[src/rtl/pipe_front_if.sv]
// ----------------------------------------------------------------------------
// pipe_front_if
//
// Purpose:
//   Bundles every non-clock, non-reset signal of pipe_front_regs. This covers
//   the hazard controls, the branch redirect, the fetch and decode inputs, and
//   all of the Decode- and Execute-stage outputs.
//
// Modports:
//   slave  - the pipeline register block. It receives the controls and the
//            D-stage data, and drives the F/D/E stage outputs.
//   master - the surrounding CPU: hazard unit, imem, decoder, register file
//            and Execute. It drives the controls and data, and consumes the
//            stage outputs.
//
// Configuration:
//   PIPE_PERF_CNT_EN - adds the StallCnt / FlushCnt performance counter
//                      outputs to the bundle.
//
// Parameters:
//   XLEN   - datapath and PC width
//   CTRL_W - width of the decoded control bundle carried from D to E
// ----------------------------------------------------------------------------
interface pipe_front_if #(
  parameter int XLEN   = 32,
  parameter int CTRL_W = 13
);

  // Hazard unit controls and redirect
  logic              StallF;
  logic              StallD;
  logic              FlushE;
  logic              PCSrcE;
  logic [XLEN-1:0]   PCTargetE;

  // Fetch and decode inputs
  logic [31:0]       InstrF;
  logic [XLEN-1:0]   RD1D;
  logic [XLEN-1:0]   RD2D;
  logic [XLEN-1:0]   ImmExtD;
  logic [CTRL_W-1:0] CtrlD;

  // Fetch / Decode stage outputs
  logic [XLEN-1:0]   PCF;
  logic [31:0]       InstrD;
  logic [XLEN-1:0]   PCD;
  logic [XLEN-1:0]   PCPlus4D;
  logic [4:0]        RS1D;
  logic [4:0]        RS2D;
  logic [4:0]        RdD;

  // Execute stage outputs
  logic [XLEN-1:0]   RD1E;
  logic [XLEN-1:0]   RD2E;
  logic [XLEN-1:0]   ImmExtE;
  logic [XLEN-1:0]   PCE;
  logic [XLEN-1:0]   PCPlus4E;
  logic [4:0]        RS1E;
  logic [4:0]        RS2E;
  logic [4:0]        RdE;
  logic [CTRL_W-1:0] CtrlE;
  logic              ValidE;

`ifdef PIPE_PERF_CNT_EN
  logic [31:0]       StallCnt;
  logic [31:0]       FlushCnt;
`endif

  modport slave (
    input  StallF, StallD, FlushE, PCSrcE, PCTargetE,
    input  InstrF, RD1D, RD2D, ImmExtD, CtrlD,
    output PCF, InstrD, PCD, PCPlus4D, RS1D, RS2D, RdD,
    output RD1E, RD2E, ImmExtE, PCE, PCPlus4E, RS1E, RS2E, RdE, CtrlE, ValidE
`ifdef PIPE_PERF_CNT_EN
    ,
    output StallCnt, FlushCnt
`endif
  );

  modport master (
    output StallF, StallD, FlushE, PCSrcE, PCTargetE,
    output InstrF, RD1D, RD2D, ImmExtD, CtrlD,
    input  PCF, InstrD, PCD, PCPlus4D, RS1D, RS2D, RdD,
    input  RD1E, RD2E, ImmExtE, PCE, PCPlus4E, RS1E, RS2E, RdE, CtrlE, ValidE
`ifdef PIPE_PERF_CNT_EN
    ,
    input  StallCnt, FlushCnt
`endif
  );

endinterface : pipe_front_if

[src/rtl/pipe_front_regs.sv]
// ----------------------------------------------------------------------------
// pipe_front_regs
//
// Purpose:
//   Front-end state of the 5-stage RISC-V pipeline. It holds:
//     - the PC register (F stage),
//     - the IF/ID register (instruction, PC, PC+4),
//     - the ID/EX register (operands, immediate, PCs, register addresses,
//       control bundle and a valid bit).
//   It obeys StallF / StallD / FlushE from the hazard unit and the taken-branch
//   redirect (PCSrcE / PCTargetE) from Execute. It also exposes the D- and
//   E-stage register addresses that the hazard unit consumes.
//
// Ports:
//   clk   - clock, rising edge
//   reset - synchronous, active-high; has priority over every other input
//   bus   - pipe_front_if.slave. Its inputs are StallF, StallD, FlushE,
//           PCSrcE, PCTargetE, InstrF, RD1D, RD2D, ImmExtD and CtrlD. Its
//           outputs are PCF, the IF/ID fields with their RS1D/RS2D/RdD
//           slices, and the ID/EX fields including ValidE.
//
// Configuration:
//   PIPE_PERF_CNT_EN - when defined, adds saturating 32-bit counters:
//                      StallCnt counts cycles with StallD=1 and PCSrcE=0;
//                      FlushCnt counts cycles with PCSrcE=1.
//
// Parameters:
//   XLEN      - datapath / PC width
//   CTRL_W    - decoded control bundle width (bit 0 = RegWrite)
//   RESET_PC  - PC loaded on reset
//   NOP_INSTR - instruction placed in IF/ID on reset or flush (addi x0,x0,0)
// ----------------------------------------------------------------------------
module pipe_front_regs #(
  parameter int              XLEN      = 32,
  parameter int              CTRL_W    = 13,
  parameter logic [XLEN-1:0] RESET_PC  = '0,
  parameter logic [31:0]     NOP_INSTR = 32'h0000_0013
) (
  input  logic        clk,
  input  logic        reset,
  pipe_front_if.slave bus
);

  // --------------------------------------------------------------------------
  // Stage register layouts
  // --------------------------------------------------------------------------
  typedef struct packed {
    logic [31:0]     instr;
    logic [XLEN-1:0] pc;
    logic [XLEN-1:0] pc_plus4;
  } ifid_t;

  typedef struct packed {
    logic [XLEN-1:0]   rd1;
    logic [XLEN-1:0]   rd2;
    logic [XLEN-1:0]   imm;
    logic [XLEN-1:0]   pc;
    logic [XLEN-1:0]   pc_plus4;
    logic [4:0]        rs1;
    logic [4:0]        rs2;
    logic [4:0]        rd;
    logic [CTRL_W-1:0] ctrl;
    logic              valid;
  } idex_t;

  localparam logic [XLEN-1:0] PC_STEP  = XLEN'(4);
  // A flushed or reset IF/ID holds a NOP with zero PCs.
  localparam ifid_t           IFID_NOP = '{instr: NOP_INSTR, pc: '0, pc_plus4: '0};

  // --------------------------------------------------------------------------
  // State and next-state
  // --------------------------------------------------------------------------
  logic [XLEN-1:0] pc_f;
  logic [XLEN-1:0] pc_f_next;
  logic [XLEN-1:0] pc_f_plus4;
  ifid_t           ifid_q;
  ifid_t           ifid_next;
  idex_t           idex_q;
  idex_t           idex_next;

  logic            flush_d;
  logic            flush_e;

  // A taken branch discards both younger instructions (those in F and D).
  // It therefore flushes IF/ID and forces a bubble into ID/EX.
  assign flush_d = bus.PCSrcE;
  assign flush_e = bus.FlushE | bus.PCSrcE;

  // The add wraps modulo 2^XLEN by construction.
  assign pc_f_plus4 = pc_f + PC_STEP;

  always_comb begin
    // NOTE: every variable assigned in this block gets a default first. This
    // means no path can leave a value unassigned, so no latch is inferred.
    pc_f_next = pc_f;
    ifid_next = ifid_q;
    idex_next = '0;

    // PC: a redirect overrides a fetch stall.
    if (bus.PCSrcE) begin
      pc_f_next = bus.PCTargetE;
    end else if (!bus.StallF) begin
      pc_f_next = pc_f_plus4;
    end

    // IF/ID: a flush overrides a decode stall.
    if (flush_d) begin
      ifid_next = IFID_NOP;
    end else if (!bus.StallD) begin
      ifid_next = '{instr: bus.InstrF, pc: pc_f, pc_plus4: pc_f_plus4};
    end

    // ID/EX is never stalled. It either takes the D-stage values or becomes
    // an all-zero bubble. An all-zero bubble has zero controls, so it cannot
    // write the register file or memory.
    if (!flush_e) begin
      idex_next.rd1      = bus.RD1D;
      idex_next.rd2      = bus.RD2D;
      idex_next.imm      = bus.ImmExtD;
      idex_next.pc       = ifid_q.pc;
      idex_next.pc_plus4 = ifid_q.pc_plus4;
      idex_next.rs1      = ifid_q.instr[19:15];
      idex_next.rs2      = ifid_q.instr[24:20];
      idex_next.rd       = ifid_q.instr[11:7];
      idex_next.ctrl     = bus.CtrlD;
      idex_next.valid    = 1'b1;
    end
  end

  always_ff @(posedge clk) begin
    // NOTE: sequential state uses non-blocking assignments. Every register
    // then samples pre-edge values, whatever order the statements run in.
    if (reset) begin
      pc_f   <= RESET_PC;
      ifid_q <= IFID_NOP;
      idex_q <= '0;
    end else begin
      pc_f   <= pc_f_next;
      ifid_q <= ifid_next;
      idex_q <= idex_next;
    end
  end

  // --------------------------------------------------------------------------
  // Outputs
  // --------------------------------------------------------------------------
  assign bus.PCF      = pc_f;

  assign bus.InstrD   = ifid_q.instr;
  assign bus.PCD      = ifid_q.pc;
  assign bus.PCPlus4D = ifid_q.pc_plus4;

  // D-stage register addresses are combinational slices for the hazard unit.
  assign bus.RS1D     = ifid_q.instr[19:15];
  assign bus.RS2D     = ifid_q.instr[24:20];
  assign bus.RdD      = ifid_q.instr[11:7];

  assign bus.RD1E     = idex_q.rd1;
  assign bus.RD2E     = idex_q.rd2;
  assign bus.ImmExtE  = idex_q.imm;
  assign bus.PCE      = idex_q.pc;
  assign bus.PCPlus4E = idex_q.pc_plus4;
  assign bus.RS1E     = idex_q.rs1;
  assign bus.RS2E     = idex_q.rs2;
  assign bus.RdE      = idex_q.rd;
  assign bus.CtrlE    = idex_q.ctrl;
  assign bus.ValidE   = idex_q.valid;

`ifdef PIPE_PERF_CNT_EN
  // --------------------------------------------------------------------------
  // Performance counters. Both saturate at all-ones and never wrap.
  // A stall cycle that coincides with a redirect counts only as a flush,
  // because the redirect discards the stalled instruction.
  // --------------------------------------------------------------------------
  logic [31:0] stall_cnt;
  logic [31:0] flush_cnt;

  always_ff @(posedge clk) begin
    if (reset) begin
      stall_cnt <= '0;
      flush_cnt <= '0;
    end else begin
      if (bus.StallD && !bus.PCSrcE && (stall_cnt != '1)) begin
        stall_cnt <= stall_cnt + 32'd1;
      end
      if (bus.PCSrcE && (flush_cnt != '1)) begin
        flush_cnt <= flush_cnt + 32'd1;
      end
    end
  end

  assign bus.StallCnt = stall_cnt;
  assign bus.FlushCnt = flush_cnt;
`endif

endmodule : pipe_front_regs

[src/flat_wrapper.sv]
// flat-port wrapper written by rule: the top's interface ports become plain ports
module pipe_front_regs_flat 
#(
  parameter int              XLEN      = 32,
  parameter int              CTRL_W    = 13,
  parameter logic [XLEN-1:0] RESET_PC  = '0,
  parameter logic [31:0]     NOP_INSTR = 32'h0000_0013
)
  (clk, reset, bus_StallF, bus_StallD, bus_FlushE, bus_PCSrcE, bus_PCTargetE, bus_InstrF, bus_RD1D, bus_RD2D, bus_ImmExtD, bus_CtrlD, bus_PCF, bus_InstrD, bus_PCD, bus_PCPlus4D, bus_RS1D, bus_RS2D, bus_RdD, bus_RD1E, bus_RD2E, bus_ImmExtE, bus_PCE, bus_PCPlus4E, bus_RS1E, bus_RS2E, bus_RdE, bus_CtrlE, bus_ValidE);
  pipe_front_if #(.XLEN(XLEN), .CTRL_W(CTRL_W)) bus_i ();
  input  logic clk;
  input  logic reset;
  input wire logic [$bits(bus_i.StallF)-1:0] bus_StallF;
  input wire logic [$bits(bus_i.StallD)-1:0] bus_StallD;
  input wire logic [$bits(bus_i.FlushE)-1:0] bus_FlushE;
  input wire logic [$bits(bus_i.PCSrcE)-1:0] bus_PCSrcE;
  input wire logic [$bits(bus_i.PCTargetE)-1:0] bus_PCTargetE;
  input wire logic [$bits(bus_i.InstrF)-1:0] bus_InstrF;
  input wire logic [$bits(bus_i.RD1D)-1:0] bus_RD1D;
  input wire logic [$bits(bus_i.RD2D)-1:0] bus_RD2D;
  input wire logic [$bits(bus_i.ImmExtD)-1:0] bus_ImmExtD;
  input wire logic [$bits(bus_i.CtrlD)-1:0] bus_CtrlD;
  output wire logic [$bits(bus_i.PCF)-1:0] bus_PCF;
  output wire logic [$bits(bus_i.InstrD)-1:0] bus_InstrD;
  output wire logic [$bits(bus_i.PCD)-1:0] bus_PCD;
  output wire logic [$bits(bus_i.PCPlus4D)-1:0] bus_PCPlus4D;
  output wire logic [$bits(bus_i.RS1D)-1:0] bus_RS1D;
  output wire logic [$bits(bus_i.RS2D)-1:0] bus_RS2D;
  output wire logic [$bits(bus_i.RdD)-1:0] bus_RdD;
  output wire logic [$bits(bus_i.RD1E)-1:0] bus_RD1E;
  output wire logic [$bits(bus_i.RD2E)-1:0] bus_RD2E;
  output wire logic [$bits(bus_i.ImmExtE)-1:0] bus_ImmExtE;
  output wire logic [$bits(bus_i.PCE)-1:0] bus_PCE;
  output wire logic [$bits(bus_i.PCPlus4E)-1:0] bus_PCPlus4E;
  output wire logic [$bits(bus_i.RS1E)-1:0] bus_RS1E;
  output wire logic [$bits(bus_i.RS2E)-1:0] bus_RS2E;
  output wire logic [$bits(bus_i.RdE)-1:0] bus_RdE;
  output wire logic [$bits(bus_i.CtrlE)-1:0] bus_CtrlE;
  output wire logic [$bits(bus_i.ValidE)-1:0] bus_ValidE;
  assign bus_i.StallF = bus_StallF;
  assign bus_i.StallD = bus_StallD;
  assign bus_i.FlushE = bus_FlushE;
  assign bus_i.PCSrcE = bus_PCSrcE;
  assign bus_i.PCTargetE = bus_PCTargetE;
  assign bus_i.InstrF = bus_InstrF;
  assign bus_i.RD1D = bus_RD1D;
  assign bus_i.RD2D = bus_RD2D;
  assign bus_i.ImmExtD = bus_ImmExtD;
  assign bus_i.CtrlD = bus_CtrlD;
  assign bus_PCF = bus_i.PCF;
  assign bus_InstrD = bus_i.InstrD;
  assign bus_PCD = bus_i.PCD;
  assign bus_PCPlus4D = bus_i.PCPlus4D;
  assign bus_RS1D = bus_i.RS1D;
  assign bus_RS2D = bus_i.RS2D;
  assign bus_RdD = bus_i.RdD;
  assign bus_RD1E = bus_i.RD1E;
  assign bus_RD2E = bus_i.RD2E;
  assign bus_ImmExtE = bus_i.ImmExtE;
  assign bus_PCE = bus_i.PCE;
  assign bus_PCPlus4E = bus_i.PCPlus4E;
  assign bus_RS1E = bus_i.RS1E;
  assign bus_RS2E = bus_i.RS2E;
  assign bus_RdE = bus_i.RdE;
  assign bus_CtrlE = bus_i.CtrlE;
  assign bus_ValidE = bus_i.ValidE;
  pipe_front_regs #(.XLEN(XLEN), .CTRL_W(CTRL_W), .RESET_PC(RESET_PC), .NOP_INSTR(NOP_INSTR)) u_core (.clk(clk), .reset(reset), .bus(bus_i));
endmodule
[config.mk]
export PLATFORM = asap7
export DESIGN_NAME = pipe_front_regs_flat
export DESIGN_NICKNAME = d
export VERILOG_FILES = /design/src/rtl/pipe_front_if.sv /design/src/rtl/pipe_front_regs.sv /design/src/flat_wrapper.sv
export SDC_FILE = /design/constraint.sdc
export NUM_CORES = 1
export LEC_CHECK = 0
export BUFFER_PORTS_ARGS = -buffer_cell BUFx3_ASAP7_75t_R
export CAP_MARGIN = 0
export CORE_MARGIN = 1
export CORE_UTILIZATION = 35
export CORNER = WC
export DETAILED_ROUTE_END_ITERATION = 8
export PLACE_DENSITY = 0.65
export SETUP_SLACK_MARGIN = 2.0
export SYNTH_ARGS = -nofsm -noshare
export SYNTH_HDL_FRONTEND = slang
export SYNTH_SLANG_ARGS = --single-unit
export TNS_END_PERCENT = 100
[constraint.sdc]
# times in ps, capacitances in fF
create_clock -name clk -period 880 [get_ports clk]
set_clock_uncertainty 15 [all_clocks]
set_input_delay 0 -clock clk [delete_from_list [all_inputs] [get_ports clk]]
set_output_delay 0 -clock clk [all_outputs]
set_load 2 [all_outputs]
======== Yosys cells after proc, flatten, opt, wreduce, memory -nomap -nowiden ========
Index checks and enable logic that the tools add are counted.
operators by class
  add/sub/neg operators ................... 1
  equal/unequal tests ..................... 1
  mux-type cells .......................... 3
  bitwise operators ....................... 1
  reductions and logical operators ........ 2
operators by type and width
  operator                                        count
  two-way mux 32 bit                              2
  adder 32 x 3 -> 32 bit (second input constant)  1
  OR reduction 2 bit                              2
  != test 2 x 1 -> 1 bit (second input constant)  1
  two-way mux 1 bit                               1
  bitwise OR 1 bit                                1
word-level totals
  flip-flop bits (word level) ............. 317
  bits of input ports ..................... 179
  output and inout port bits .............. 332
  logic and storage cells ................. 22

======== Longest topological paths before layout ========
Gate-level depths: netlist of run 1.
  depth after elaboration ................. 3
  mapped depth ............................ 9
  depth with buffers taken out ............ 6

======== Worst setup path after synthesis of run 1 ========
No wires, ideal clock.
  path type ............................... reg2reg
  start ................................... register u_core.pc_f[6] (netlist: u_core.bus.PCF[6])
  end ..................................... register u_core.pc_f[15] (netlist: u_core.bus.PCF[15])
  setup time .............................. 8.2 ps
  arrival time ............................ 486.8 ps
  data required time ...................... 856.8 ps
  path slack .............................. 370.0 ps
  cell stages (with the launch flop) ...... 8
  path buffers ............................ 1
  period minus slack after synthesis ...... 510.0 ps
  cell sequence ........................... DFFHQNx1 > OR5x1 > OR4x1 > OR4x1 > AND2x2 > AO221x1 > OA211x2 > BUFx3
between the ends
  word-level cells in the longest chain between the ends .. 3
RTL lines
  what                    line                    text
  from (decl)             pipe_front_regs.sv:73   logic [XLEN-1:0] pc_f;
  from (signal assigned)  pipe_front_regs.sv:138  pc_f <= pc_f_next;
  adder 32 x 3 -> 32 bit  pipe_front_regs.sv:90   assign pc_f_plus4 = pc_f + PC_STEP;
  two-way mux 32 bit      pipe_front_regs.sv:102  end else if (!bus.StallF) begin
  two-way mux 32 bit      pipe_front_regs.sv:100  if (bus.PCSrcE) begin
No other way between the ends. The select of a mux whose other input is x is not followed.
A chain may end at the register's enable or synchronous reset.

======== Worst setup path in the final report of run 1 ========
  start ................................... register u_core.pc_f[2] (netlist: u_core.bus.PCF[2])
  end ..................................... register u_core.pc_f[31] (netlist: u_core.bus.PCF[31])
Same word-level chain as after synthesis.

==> results of run 1 <==
stage by stage:
| stage | power [mW] | instances | hold slack, ps | worst slack, ps |
|---|---|---|---|---|
| 3_3_place_gp | 0.442 | 1906 | 19.8 | 289 |
| 4_1_cts | 0.710 | 2328 | -91.1 | 251 |
| 2_1_floorplan | 0.411 | 1396 | -4.06 | 370 |
| 5_1_grt | 0.752 | 2743 | 1.18 | 204 |
| 6_report | 0.735 | 2743 | 4.98 | 214 |
| 3_5_place_dp | 0.442 | 1906 | 19.9 | 284 |
registers in the layout, summed over array words and instances, names as in the netlist:
signal / count
u_core.bus.PCE: 30
u_core.bus.PCF: 32
u_core.bus.RS1E: 5
u_core.bus.CtrlE: 13
u_core.bus.PCPlus4E: 32
u_core.bus.RdE: 5
u_core.bus.PCD: 30
u_core.bus.ValidE: 1
u_core.bus.ImmExtE: 32
u_core.bus.RD1E: 32
u_core.bus.RS2E: 5
u_core.bus.RD2E: 32
u_core.bus.InstrD: 32
u_core.bus.PCPlus4D: 32
cell usage in the layout, fill, tap and decap left out, types with 17 or more instances in the layout:
cell type,netlist,final
BUFx3,4,510
DFFHQNx1,313,313
NOR2x1,89,89
OR4x1,17,17
AO21x1,37,37
AND3x1,21,21
AND2x2,149,149
OA211x2,80,80
INVx1,321,318
OR3x1,20,20
OR2x2,40,40
OA21x2,29,29
NAND2x1,59,59
BUFx2,167,807
layer usage:
layer	part of all wire [%]	wire, um
M2	35	2190
M3	46	2860
M4	13	804
M5	5.3	330
M6	0	0
M7	0	0
cell type report:
type	instances	share of cell area (%)
Tap cell	164	1.71
Sequential cell	313	32.7
Multi-Input combinational cell	591	20.5
Clock inverter	5	0.141
Clock buffer	28	2.64
Inverter	321	5.06
Timing Repair Buffer	1321	37.2
worst max-delay path: stages, from the launching register on:
cell	delay [ps]
DFFHQNx1	112
OR5x1	127
OR3x1	120
OR5x1	94
XNOR2x2	45
OA21x2	36
BUFx2	30
NOR2x1	13
BUFx2	28
BUFx2	24
how the worst max path moves through the flow:
| stage | slack [ps] | end | from |
|---|---|---|---|
| after detailed placement | 284 | u_core.bus.PCF[28]$_SDFFE_PP0P_ | u_core.bus.PCF[2]$_SDFFE_PP0P_ |
| final | 214 | u_core.bus.PCF[31]$_SDFFE_PP0P_ | u_core.bus.PCF[2]$_SDFFE_PP0P_ |
| after floorplan | 370 | u_core.bus.PCF[15]$_SDFFE_PP0P_ | u_core.bus.PCF[6]$_SDFFE_PP0P_ |
| after CTS | 251 | u_core.bus.PCF[26]$_SDFFE_PP0P_ | u_core.bus.PCF[2]$_SDFFE_PP0P_ |
| after global placement | 289 | u_core.bus.PCF[28]$_SDFFE_PP0P_ | u_core.bus.PCF[2]$_SDFFE_PP0P_ |
| after global routing | 204 | u_core.bus.PCF[31]$_SDFFE_PP0P_ | u_core.bus.PCF[2]$_SDFFE_PP0P_ |
cell usage after synthesis:
cell and instances:
XOR2x2 1, AOI211x1 2, OAI21x1 13, AND4x1 2
AO21x1 37, OR2x2 40, INVx1 321, AND3x1 21
NOR2x1 89, OA211x2 80, AND2x2 149, OR3x1 20
BUFx2 167, AO32x1 2, AOI221x1 1, DFFHQNx1 313
AOI21x1 3, OR4x1 17, OA21x2 29, BUFx3 4
NOR3x1 2, OR5x1 4, XNOR2x2 16, NAND2x1 59
AO221x1 4
what timing repair did:
action | CTS | global route
hold endpoints to repair | 197 | 189
setup buffers | 0 | 0
hold buffers | 389 | 415
cells by family after synthesis:
logic type / count (synthesis) / share of synthesized area (%)
AO/OA/AOI/OAI: 171 / 10.7
XOR/XNOR: 17 / 1.56
buffers and inverters: 492 / 15.2
flip-flops: 313 / 52.1
AND/OR/NAND/NOR: 403 / 20.4
report_power, final:
| part | leakage [nW] | internal, mW | switching [mW] | total [mW] |
|---|---|---|---|---|
| sequential | 819 | 0.343 | 0.00782 | 0.352 |
| combinational | 3250 | 0.0755 | 0.0495 | 0.128 |
| clock | 163 | 0.139 | 0.116 | 0.255 |
| total | 4230 | 0.557 | 0.174 | 0.735 |
==> impl_metrics.csv, run 1 <==
group,metric,value,unit
setup_path,crit_type,"flop to flop",
power,p_per_area,2630,mW/mm^2
timing,period_needed,666,ps
floorplanning,rows,82,
yosys,synth.largest_area_cell,"DFFHQNx1",
setup_path,critPathCaptureType,"flop",
global_routing,grt_busiest_layer,"M2",
yosys,syn_area,175,sq um
yosys,syn_avg_cell_area,0.125,sq um
timing,tightest_slew,293,ps
final_layout,fin_util,56.5,%
yosys,ys_types,25,
final_layout,fin_area,279,sq um
timing,tns,0,ps
timing,grt_setup_unrepaired,"no",
global_routing,grtUsagem3,19.7,%
yosys,ys_ff_latch,313,
setup_path,worstSetupStartpointType,"flop",
final_layout,diodes,0,
timing,finalCritPeriodShare,75.7,%
setup_path,r2r_end,"u_core.bus.PCF[31]$_SDFFE_PP0P_",
clocking,cts_resized,0,
run,maxCapViolCount,0,
final_layout,multi_input_area,57.3,sq um
setup_path,crit_required,974,ps
floorplanning,io_pins,511,
detailed_routing,ant_nets,0,
global_routing,use_m2,22.8,%
detailed_routing,viasPerCell,6.07,
yosys,synth_top_area_share,52.1,%
timing,relSlewSlack,8.58,%
final_layout,area_growth,59.4,%
global_routing,grtUsageTotal,10.0,%
yosys,synth_nets,1575,
place,portBuffers,510,
setup_path,worstPathMaxFanout,12,
place,place_congestion,0.587,
yosys,synth_cells,1396,
final_layout,nFillCells,2051,
floorplanning,dieArea,594,sq um
global_routing,use_m4,3.55,%
detailed_routing,dr_total_vias,16600,
floorplanning,fp.dieH,24.4,um
min_path,hold_depth,6,
detailed_routing,drc,0,
detailed_routing,drt_iter0_markers,250,
run_status,status,"completed",
floorplanning,core-area,494,sq um
timing,max_freq,1500,MHz
global_routing,overflow,0,
final_layout,ff_latch_area,91.3,sq um
detailed_routing,drt_wl_total,6180,um
global_routing,grt_max_degree,86,
min_path,hold_path.class,"input port to flop",
detailed_routing,drt-wirelength-per-cell,2.25,um
min_path,holdCritStartpoint,"bus_InstrF[29]",
power,ir_drop,0.00161,V
clocking,htree_num_levels,1,
clocking,cts_buffers,19,
place,detailed_place_hpwl,3590,um
detailed_routing,detail_route.first_pass.iterations,4,
clocking,clockRootBuffer,"BUFx8",
clocking,cts_sinks,313,
setup_path,r2r-start,"u_core.bus.PCF[2]$_SDFFE_PP0P_",
min_path,hold_path_end,"u_core.bus.InstrD[29]$_SDFFE_PP0N_",
floorplanning,die_w,24.4,um
timing,finalHoldViolations,0,
final_layout,drive_gt1_share,64.8,%
yosys,yosys-top-cells-area,"DFFHQNx1, INVx1, AND2x2, BUFx2, OA211x2",
clocking,clk_transition_reported_paths,25,ps
floorplanning,start_util,35.5,%
power,p_leak,4230,nW
setup_path,worstPathArrival,760,ps
place,placed_area,213,sq um
setup_path,rrSetupSlack,214,ps
clocking,cts_tree,"done",
yosys,synth-seq-area-share,52.1,%
clocking,insertion_delay,125,ps
global_routing,grt_pass1_wl,7490,um
setup_path,rr_worst_depth,9,
clocking,cts_buffer_depth,3,
timing,final_max_slew_viol_count,0,
final_layout,final_nets,2746,
yosys,ys_warn_count,1,
global_routing,grt_pass1_vias,13200,
timing,finalSetupViolCount,0,
Power figures use the tool's default switching activity.
==> run 2: changes to the inputs <==
- clock period: 880 -> 688 ps (I/O delays scaled with it)
==> impl_metrics.csv, run 2 (synthesis gave the netlist of run 1 again) <==
group,metric,value,unit
floorplanning,io_pins,511,
detailed_routing,drt-wirelength-per-cell,2.26,um
detailed_routing,dr_total_vias,16800,
setup_path,r2r_end,"u_core.bus.PCF[31]$_SDFFE_PP0P_",
detailed_routing,detail_route.first_pass.iterations,5,
timing,relSlewSlack,32.9,%
global_routing,grt_pass1_vias,13700,
clocking,cts_buffers,19,
setup_path,worstSetupStartpointType,"flop",
place,portBuffers,510,
floorplanning,die_w,24.4,um
floorplanning,core-area,494,sq um
final_layout,fin_area,281,sq um
timing,finalSetupViolCount,0,
global_routing,grt_max_degree,87,
min_path,hold_depth,6,
detailed_routing,drt_wl_total,6210,um
power,p_per_area,3440,mW/mm^2
global_routing,grt_pass1_wl,7710,um
timing,tns,0,ps
clocking,cts_setup_buffers,0,
clocking,clk_transition_reported_paths,23,ps
final_layout,final_nets,2753,
min_path,hold_path_end,"u_core.bus.InstrD[6]$_SDFFE_PP0N_",
final_layout,final_common_cell,"BUFx2",
setup_path,path_buf_inv,3,
setup_path,worstPathMaxFanout,12,
power,p_leak,4270,nW
run_status,status,"completed",
setup_path,r2r-start,"u_core.bus.PCF[2]$_SDFFE_PP0P_",
setup_path,crit_path_cell_trace,"OR5x1 -> OR3x1 -> OR5x1 -> XNOR2x2 -> OA21x2 -> BUFx2 -> NOR2x1 -> BUFx2 -> BUFx2",
setup_path,critPathCaptureType,"flop",
global_routing,grtUsageTotal,10.3,%
clocking,cts-hold-fix-buffers,389,
detailed_routing,drt_iter0_markers,204,
timing,tightest_slew,215,ps
detailed_routing,ant_nets,0,
timing,finalCritPeriodShare,94.2,%
setup_path,crit_type,"flop to flop",
clocking,cts_sinks,313,
run,maxCapViolCount,0,
place,placed_area,213,sq um
setup_path,cpMaxStageDelayCell,"OR3x1",
timing,period_needed,648,ps
setup_path,cpPeakStageDelay,113,ps
min_path,hold_path.class,"input port to flop",
floorplanning,rows,82,
setup_path,rr_worst_depth,9,
clocking,clockRootBuffer,"BUFx8",
timing,finalHoldViolations,0,
detailed_routing,viasPerCell,6.10,
floorplanning,start_util,35.5,%
final_layout,area_growth,60.4,%
clocking,cts_resized,0,
place,place_inst,1907,
final_layout,diodes,0,
place,detailed_place_hpwl,3620,um
timing,max_freq,1540,MHz
power,ir_drop,0.00234,V
clocking,cts_buffer_depth,3,
setup_path,crit_required,776,ps
floorplanning,dieArea,594,sq um
clocking,cts_tree,"done",
setup_path,rrSetupSlack,40,ps
clocking,htree_num_levels,1,
global_routing,overflow,0,
place,dp_slack,112,ps
min_path,holdCritStartpoint,"bus_InstrF[6]",
detailed_routing,drc,0,
timing,grt_setup_unrepaired,"no",
final_layout,mostFrequentLayoutCells,"BUFx2, BUFx3, INVx1",
timing,final_max_slew_viol_count,0,
floorplanning,fp.dieH,24.4,um
power,total_power,0.967,mW
final_layout,finalNonFillerCells,2750,
setup_path,worstPathArrival,736,ps
setup_path,crit_top_cell,"BUFx2",
place,place_congestion,0.589,
final_layout,drive_gt1_share,64.9,%
timing,fin_ws,40.1,ps
clocking,insertion_delay,128,ps
setup_path,path_delay_family,"simple AND/OR/NAND/NOR gates",
-- run 2: cell count changes in the layout (fill, tap and decap cells not counted) --
cell	previous run	this run
BUFx2	807	814
BUFx6f	2	3
CKINVDCx5p33	0	1
BUFx24	1	4
BUFx10	4	2
INVx3	4	1
INVx6	0	2
INVx5	1	3
BUFx4f	4	0
-- run 2: area by class of cell --
type / count / area, sq um
Sequential cell: 313 / 91.3
Clock buffer: 26 / 7.89
Clock inverter: 7 / 0.933
Fill cell: 2046 / 213
Tap cell: 164 / 4.78
Timing Repair Buffer: 1328 / 105
Inverter: 321 / 14.1
Multi-Input combinational cell: 591 / 57.3
-- run 2: worst min-delay path, delay by kind of cell --
kind | cells | cell delay (ps)
buffers and inverters | 4 | 86
AO/OA/AOI/OAI | 1 | 32
AND/OR/NAND/NOR | 1 | 23
-- run 2: worst max-delay path by stage --
stage / from / to / slack [ps] / cells past startpoint
3_5_place_dp: u_core.bus.PCF[2]$_SDFFE_PP0P_ / u_core.bus.PCF[28]$_SDFFE_PP0P_ / 112 / 6
5_1_grt: u_core.bus.PCF[2]$_SDFFE_PP0P_ / u_core.bus.PCF[31]$_SDFFE_PP0P_ / 28 / 9
3_3_place_gp: u_core.bus.PCF[2]$_SDFFE_PP0P_ / u_core.bus.PCF[28]$_SDFFE_PP0P_ / 120 / 6
4_1_cts: u_core.bus.PCF[2]$_SDFFE_PP0P_ / u_core.bus.PCF[26]$_SDFFE_PP0P_ / 82 / 7
6_report: u_core.bus.PCF[2]$_SDFFE_PP0P_ / u_core.bus.PCF[31]$_SDFFE_PP0P_ / 40 / 9
2_1_floorplan: u_core.bus.PCF[6]$_SDFFE_PP0P_ / u_core.bus.PCF[15]$_SDFFE_PP0P_ / 178 / 7
-- run 2: report_power, final --
group	internal, mW	switching [mW]
registers	0.439	0.0101
clock network	0.198	0.156
logic	0.0968	0.0633
total	0.733	0.230
-- run 2: per-layer routing --
metal	vias up	global-route usage, %	wire length (um)
M6	0	0	1
M5	4	3.14	312
M7	-	0	0
M1	6422	-	-
M3	1465	20.5	2860
M2	8588	22.6	2190
M4	290	4.19	853
-- run 2: stage by stage --
| step | hold slack (ps) | utilization [%] |
|---|---|---|
| global placement | 19.8 | 43.1 |
| floorplan | -4.06 | - |
| detailed placement | 19.9 | 43.1 |
| CTS | -91.1 | 50.7 |
| finish | 4.40 | 56.9 |
| global route | -0.302 | 56.9 |
